===== config.mk =====
export PLATFORM = ihp-sg13g2
export DESIGN_NAME = rsa_ctrl
export DESIGN_NICKNAME = d
export VERILOG_FILES = /design/src/rtl/rsa_ctrl.sv
export SDC_FILE = /design/constraint.sdc
export NUM_CORES = 2
export LEC_CHECK = 0
export ABC_AREA = 0
export BUFFER_PORTS_ARGS = -buffer_cell sg13g2_buf_2
export CAP_MARGIN = 15
export CORE_AREA = 20 20 519 522
export CTS_BUF_LIST = sg13g2_buf_16
export DETAILED_ROUTE_END_ITERATION = 16
export DIE_AREA = 0 0 539 542
export MAX_ROUTING_LAYER = Metal4
export PLACE_DENSITY = 0.74
export SETUP_SLACK_MARGIN = 0.5
export SYNTH_ARGS = -nofsm -noshare
export SYNTH_HDL_FRONTEND = slang
export SYNTH_SLANG_ARGS = --single-unit
export TNS_END_PERCENT = 1

===== constraint.sdc =====
create_clock -name clk -period 1.05 [get_ports clk]
set_input_delay 0.21 -clock clk [delete_from_list [all_inputs] [get_ports clk]]
set_output_delay 0.21 -clock clk [all_outputs]
set_load 0.1 [all_outputs]

===== src/rtl/rsa_ctrl.sv =====
// Byte-serial front end for an RSA Power core: collects an NBITS word, launches the core, streams the result back.
// Optional macro RSA_CTRL_CHKSUM_EN appends an XOR checksum byte after each result word.
module rsa_ctrl #(
    parameter int NBITS = 256
) (
    input  logic             clk,
    input  logic             rst,
    input  logic             in_valid,
    input  logic [7:0]       in_data,
    output logic             in_ready,
    output logic             out_valid,
    output logic [7:0]       out_data,
    input  logic             out_ready,
    input  logic [NBITS-1:0] key_e,
    input  logic [NBITS-1:0] key_n,
    output logic             pow_start,
    output logic [NBITS-1:0] pow_a1,
    output logic [NBITS-1:0] pow_a2,
    output logic [NBITS-1:0] pow_a3,
    input  logic             pow_done,
    input  logic [NBITS-1:0] pow_a0
);

    localparam int NBYTES = NBITS / 8;
    localparam int CW = $clog2(NBYTES);
    localparam logic [CW-1:0] LAST = CW'(NBYTES - 1);

`ifdef RSA_CTRL_CHKSUM_EN
    typedef enum logic [2:0] {RECV, START, WAIT, SEND, CSUM} state_t;
`else
    typedef enum logic [1:0] {RECV, START, WAIT, SEND} state_t;
`endif

    state_t           state_q, state_d;
    logic [NBITS-1:0] base_q, base_d;
    logic [NBITS-1:0] result_q, result_d;
    logic [NBITS-1:0] e_q, e_d;
    logic [NBITS-1:0] n_q, n_d;
    logic [CW-1:0]    rcnt_q, rcnt_d;
    logic [CW-1:0]    ocnt_q, ocnt_d;
    logic [7:0]       txByte;
`ifdef RSA_CTRL_CHKSUM_EN
    logic [7:0]       csum_q, csum_d;
`endif

    assign txByte = result_q[NBITS-1 -: 8];
    assign pow_a1 = base_q;

    always_ff @(posedge clk) begin
        if (rst) begin
            state_q  <= RECV;
            base_q   <= '0;
            result_q <= '0;
            e_q      <= '0;
            n_q      <= '0;
            rcnt_q   <= '0;
            ocnt_q   <= '0;
`ifdef RSA_CTRL_CHKSUM_EN
            csum_q   <= '0;
`endif
        end else begin
            state_q  <= state_d;
            base_q   <= base_d;
            result_q <= result_d;
            e_q      <= e_d;
            n_q      <= n_d;
            rcnt_q   <= rcnt_d;
            ocnt_q   <= ocnt_d;
`ifdef RSA_CTRL_CHKSUM_EN
            csum_q   <= csum_d;
`endif
        end
    end

    always_comb begin
        state_d   = state_q;
        base_d    = base_q;
        result_d  = result_q;
        e_d       = e_q;
        n_d       = n_q;
        rcnt_d    = rcnt_q;
        ocnt_d    = ocnt_q;
`ifdef RSA_CTRL_CHKSUM_EN
        csum_d    = csum_q;
`endif
        in_ready  = 1'b0;
        out_valid = 1'b0;
        out_data  = 8'h00;
        pow_start = 1'b0;
        // Keys pass straight through while starting, then come from the copy taken that cycle.
        pow_a2    = (state_q == START) ? key_e : e_q;
        pow_a3    = (state_q == START) ? key_n : n_q;

        case (state_q)
            RECV: begin
                in_ready = 1'b1;
                if (in_valid) begin
                    base_d = {base_q[NBITS-9:0], in_data};
                    if (rcnt_q == LAST) begin
                        rcnt_d  = '0;
                        state_d = START;
                    end else begin
                        rcnt_d = rcnt_q + 1'b1;
                    end
                end
            end
            START: begin
                pow_start = 1'b1;
                e_d       = key_e;
                n_d       = key_n;
                state_d   = WAIT;
            end
            WAIT: begin
                if (pow_done) begin
                    result_d = pow_a0;
                    ocnt_d   = '0;
`ifdef RSA_CTRL_CHKSUM_EN
                    csum_d   = 8'h00;
`endif
                    state_d  = SEND;
                end
            end
            SEND: begin
                out_valid = 1'b1;
                out_data  = txByte;
                // The result register shifts left so the next byte is always in the top slot.
                if (out_ready) begin
                    result_d = {result_q[NBITS-9:0], 8'h00};
`ifdef RSA_CTRL_CHKSUM_EN
                    csum_d   = csum_q ^ txByte;
`endif
                    if (ocnt_q == LAST) begin
                        ocnt_d  = '0;
`ifdef RSA_CTRL_CHKSUM_EN
                        state_d = CSUM;
`else
                        state_d = RECV;
`endif
                    end else begin
                        ocnt_d = ocnt_q + 1'b1;
                    end
                end
            end
`ifdef RSA_CTRL_CHKSUM_EN
            CSUM: begin
                out_valid = 1'b1;
                out_data  = csum_q;
                if (out_ready) begin
                    state_d = RECV;
                end
            end
`endif
            default: begin
                state_d = RECV;
            end
        endcase
    end

endmodule


Word level (Yosys, flattened, before mapping)

Cells that the tools add are included.

Equal/unequal tests: 10
Reduce and logical (&&, ||, !) cells: 5
Multiplexer cells: 20
Add/sub/neg operators: 2

Operator list:

| cell                                                 | count |
|---|---|
| two-way mux 256 bit                                  | 4 |
| case mux 256 bit (2 select lines)                    | 1 |
| two-way mux 5 bit                                    | 4 |
| adder 5 x 1 -> 5 bit (second input constant)         | 2 |
| equality test 5 bit (second input constant)          | 2 |
| two-way mux 2 bit                                    | 5 |
| != test 2 bit (second input constant)                | 5 |
| case mux 5 bit (2 select lines)                      | 1 |
| two-way mux 8 bit                                    | 1 |
| case mux 2 bit (4 select lines)                      | 1 |
| AND reduction 5 bit                                  | 1 |
| equality test 2 bit (second input constant)          | 2 |
| two-way mux 1 bit                                    | 3 |
| AND reduction 3 bit                                  | 1 |
| equality test 2 x 1 -> 1 bit (second input constant) | 1 |
| zero test 2 bit                                      | 1 |
| AND reduction 2 bit                                  | 1 |
| nonzero test 2 bit                                   | 1 |

Input port bits: 781
Output and inout port bits: 779
Flip-flop bits (word level): 1036

Depth between registers and ports, before layout

Depth after elaboration: 4
Mapped depth: 9
Mapped depth without buffers: 4

Worst setup path before layout

No wires, ideal clock.

Kind: flip-flop to flip-flop
Start: register state_q[0]
End: register e_q[175]
Stages on the path, launching flop included: 9
Path slack: -0.341 ns
Arrival time: 1.267 ns
Data required time: 0.926 ns
Library setup time: 0.124 ns
Path through: dfrbpq_1 -> buf_16 -> nand2_2 -> buf_8 -> buf_16 -> buf_16 -> buf_16 -> mux2_1 -> nor2b_1

Cells in the longest elaborated chain, start to end: 2

RTL lines:

| what                         | line | RTL |
|---|---|---|
| from (decl)                  | 34   | `state_t state_q, state_d;` |
| from (signal assigned)       | 62   | `state_q <= state_d;` |
| equality test 2 x 1 -> 1 bit | n/a  |  |
| two-way mux 256 bit          | n/a  |  |
| via pow_a2[175]              | 18   | `output logic [NBITS-1:0] pow_a2,` |
| to (signal assigned)         | 54   | `e_q <= '0;` |
| to (signal assigned)         | 65   | `e_q <= e_d;` |
| to (decl)                    | 37   | `logic [NBITS-1:0] e_q, e_d;` |

The timed path passes the listed nets, and every way through them passes these cells.
A chain may end at the register's enable or synchronous reset.

Worst setup path in the final report

Start: register state_q[1]
End: output pow_a3[227]

Cells in the longest elaborated chain, start to end: 2

RTL lines:

| what                         | line | RTL |
|---|---|---|
| equality test 2 x 1 -> 1 bit | 92   | `pow_a3 = (state_q == START) ? key_n : n_q;` |
| two-way mux 256 bit          | n/a  |  |
| to (decl)                    | 19   | `output logic [NBITS-1:0] pow_a3,` |

Every way passes these cells.

==> flow_summary.json <==
{
  "status": "finished with violations",
  "violations": "fanout limit, setup timing",
  "first_pass_iters": 5,
  "worstSetupEndpointType": "primary output",
  "hold_violations": 0,
  "required_ps": 840,
  "cts_tree": "done",
  "worstSetupStartpoint": "state_q[1]",
  "synth-seq-cells": 1036,
  "hp-start": "key_e[195]",
  "drv_cap": 0,
  "hold_depth": 3,
  "h-tree-depth": 5,
  "cts_inserted_buffers": 179,
  "fin_ws_ps": -684,
  "min_to": "e_q[195]",
  "cellLeakagePower_nw": 8060,
  "synth_comb_area_leader": "simple AND/OR/NAND/NOR gates",
  "layout_commonest_cell": "buf_2",
  "nWellTaps": 0,
  "hold_ws_ps": 66.0,
  "timing.reg2reg.setup_slack_ps": -300,
  "nets": 8567,
  "insertion_delay_ps": 470,
  "final_cell_mix": "buf_2 (1193), tiehi (1036), dfrbpq_1 (1032)",
  "start_util": 0.374,
  "worstReg2RegEnd": "n_q[76]",
  "yosysWarnings": 1,
  "fmax_ghz": 0.577,
  "synth_seq_area_share": 0.545,
  "hold_path.class": "in2reg",
  "syn2layout_area_growth_pct": 63.9,
  "grt_pass1_vias": 45300,
  "grtUsageTotal": 0.199,
  "setup_viol": 1747,
  "num_vias": 46100,
  "reg2reg_from": "state_q[1]",
  "fin_crit_sh": 1.65,
  "finalWorstPathRequiredPeriod_ps": 1730,
  "root_buffer": "buf_16",
  "drive_gt1_frac": 0.459,
  "die_x_um": 539,
  "routed_wl_um": 355000,
  "io_pins": 1560,
  "start_kind": "flop",
  "worstPathArrival_ps": 1520,
  "grt_first_pass_wirelength_um": 457000,
  "p_sw_mw": 16.0,
  "combPwrFrac": 0.046,
  "num_rows": 132,
  "slew_viol_final": 0,
  "final_cells": 7798,
  "placement.io_buffers": 1559,
  "avgRoutedWirePerCell_um": 45.5,
  "finalPower_mw": 96.6,
  "ir_worst_vdd_mv": 19.4,
  "antenna_found_initial": 15,
  "synth-xor-area-share": 0.00125,
  "cp_max_fo": 8,
  "cts_max_path_buffers": 4,
  "yosys.cell_types.count": 33,
  "n_fill_cell": 10800,
  "vias_per_cell": 5.91,
  "rsz0062_at_grt": "true",
  "p_int_mw": 80.6,
  "seqPwrFrac": 0.554,
  "wl_metal2_um": 175000,
  "gr-total-overflow": 0,
  "p_per_area_nw_per_um2": 633,
  "dieArea_sq_um": 292000,
  "pwr-share-clk": 0.400,
  "utilization": 0.614,
  "gp_congestion": 0.907,
  "antenna_left": 0,
  "tightest_slew_ps": 322,
  "finalClockSkew_ps": 60.4,
  "drc": 0,
  "clkSinkCount": 1036,
  "swShare": 0.165,
  "fanout_violations": 1,
  "synth_simple_gate_area_frac": 0.187,
  "die_h_um": 542,
  "slew-limit-headroom": 0.872,
  "grt_max_degree": 17,
  "clkTransAtPathRegs_ps": 30,
  "dp.cells": 7386,
  "wl_metal4_um": 29600,
  "synth_area_sq_um": 93100,
  "synth_cells": 4237,
  "core_area_sq_um": 249000,
  "synthMuxAreaShare": 0.148,
  "syn_area_per_cell_sq_um": 22.0,
  "rr_worst_depth": 10,
  "criticalPathCategory": "reg2out",
  "synth-compound-area-share": 0.0379,
  "hpwl_um": 278000,
  "route.metal3.wl_um": 150000,
  "drtIter0Drc": 4301
}
## stage by stage
step / cell area [sq um] / setup slack, ps / TNS, ps
floorplan: 101000 / -334 / -281440
global placement: 138000 / -321 / -284910
detailed placement: 138000 / -385 / -301020
CTS: 151000 / -904 / -700080
global route: 153000 / -1140 / -968300
finish: 153000 / -684 / -465350
## synth_stat cells, drive strengths merged
library cell  number  share of area
a21oi            267          0.038
a22oi              1        0.00012
and2              12         0.0012
buf              324          0.080
dfrbpq          1036           0.54
inv                7        0.00049
mux2             761           0.15
nand2            526          0.041
nand2b             2        0.00019
nand3             12         0.0012
nand4              2        0.00023
nor2             508          0.049
nor2b            512          0.050
nor3             251          0.043
nor4               4        0.00047
o21ai              1       0.000097
or2                1       0.000097
or4                1        0.00016
tiehi              1       0.000078
xnor2              4        0.00062
xor2               4        0.00062
## worst max-delay path by stage
stage	slack (ps)	depth (start not counted)	endpoint
2_1_floorplan	-330	8	pow_a1[56]
3_3_place_gp	-320	8	pow_a3[122]
3_5_place_dp	-390	8	result_q[255]
4_1_cts	-900	8	pow_a2[27]
5_1_grt	-1140	8	pow_a3[85]
6_report	-680	8	pow_a3[227]
## critical path, stage by stage (launching register included)
cell and delay [ps]:
dfrbpq_2 200, inv_4 30, nand2_2 90, buf_16 120
buf_8 100, buf_8 100, buf_8 90, mux2_2 200
buf_16 120
## cell type report
class	count	area, sq um	area share
antenna	9	49.0	0.000321
clock buffer	181	8210	0.0538
clock inverter	3	18.1	0.000119
inverter	7	47.2	0.000309
multi-input combinational	2869	36200	0.237
sequential	1036	50800	0.332
tie	1036	7520	0.0492
timing repair buffer	2657	49900	0.327
## repair_timing
action                                   CTS  global route
hold endpoints to repair                 367           225
setup buffers                             14            25
gates resized for setup                  461           206
hold buffers                             167            13
pin swaps                                  2             1
endpoints found under the setup margin  1815          1815
## logic make-up (layout without fill, tap and decap cells)
family | after synthesis | count (layout)
simple gates | 1831 | 1831
flops | 1036 | 1036
mux | 761 | 761
buf+inv | 331 | 2848
compound gates | 269 | 269
xor+xnor | 8 | 8
other cells | 1 | 1045
## metal layers
layer / GRT usage / share of wire
Metal5: - / 0
Metal4: 0.0167 / 0.083
Metal3: 0.220 / 0.42
Metal2: 0.356 / 0.49
## flip-flops by register name, summed over array words and instances, names as in the netlist
| name | count |
|---|---|
| n_q | 256 |
| result_q | 256 |
| pow_a1 | 256 |
| state_q | 2 |
| ocnt_q | 5 |
| e_q | 256 |
| rcnt_q | 5 |
## power by group through the flow
stage	logic [mW]	registers, mW	clock network, mW
floorplan	1.53	54.1	0
global placement	3.61	54.0	0
detailed placement	3.66	54.0	0
CTS	4.14	53.5	38.3
global route	4.71	53.5	40.3
finish	4.46	53.5	38.6
Power figures use the tool's default switching activity.
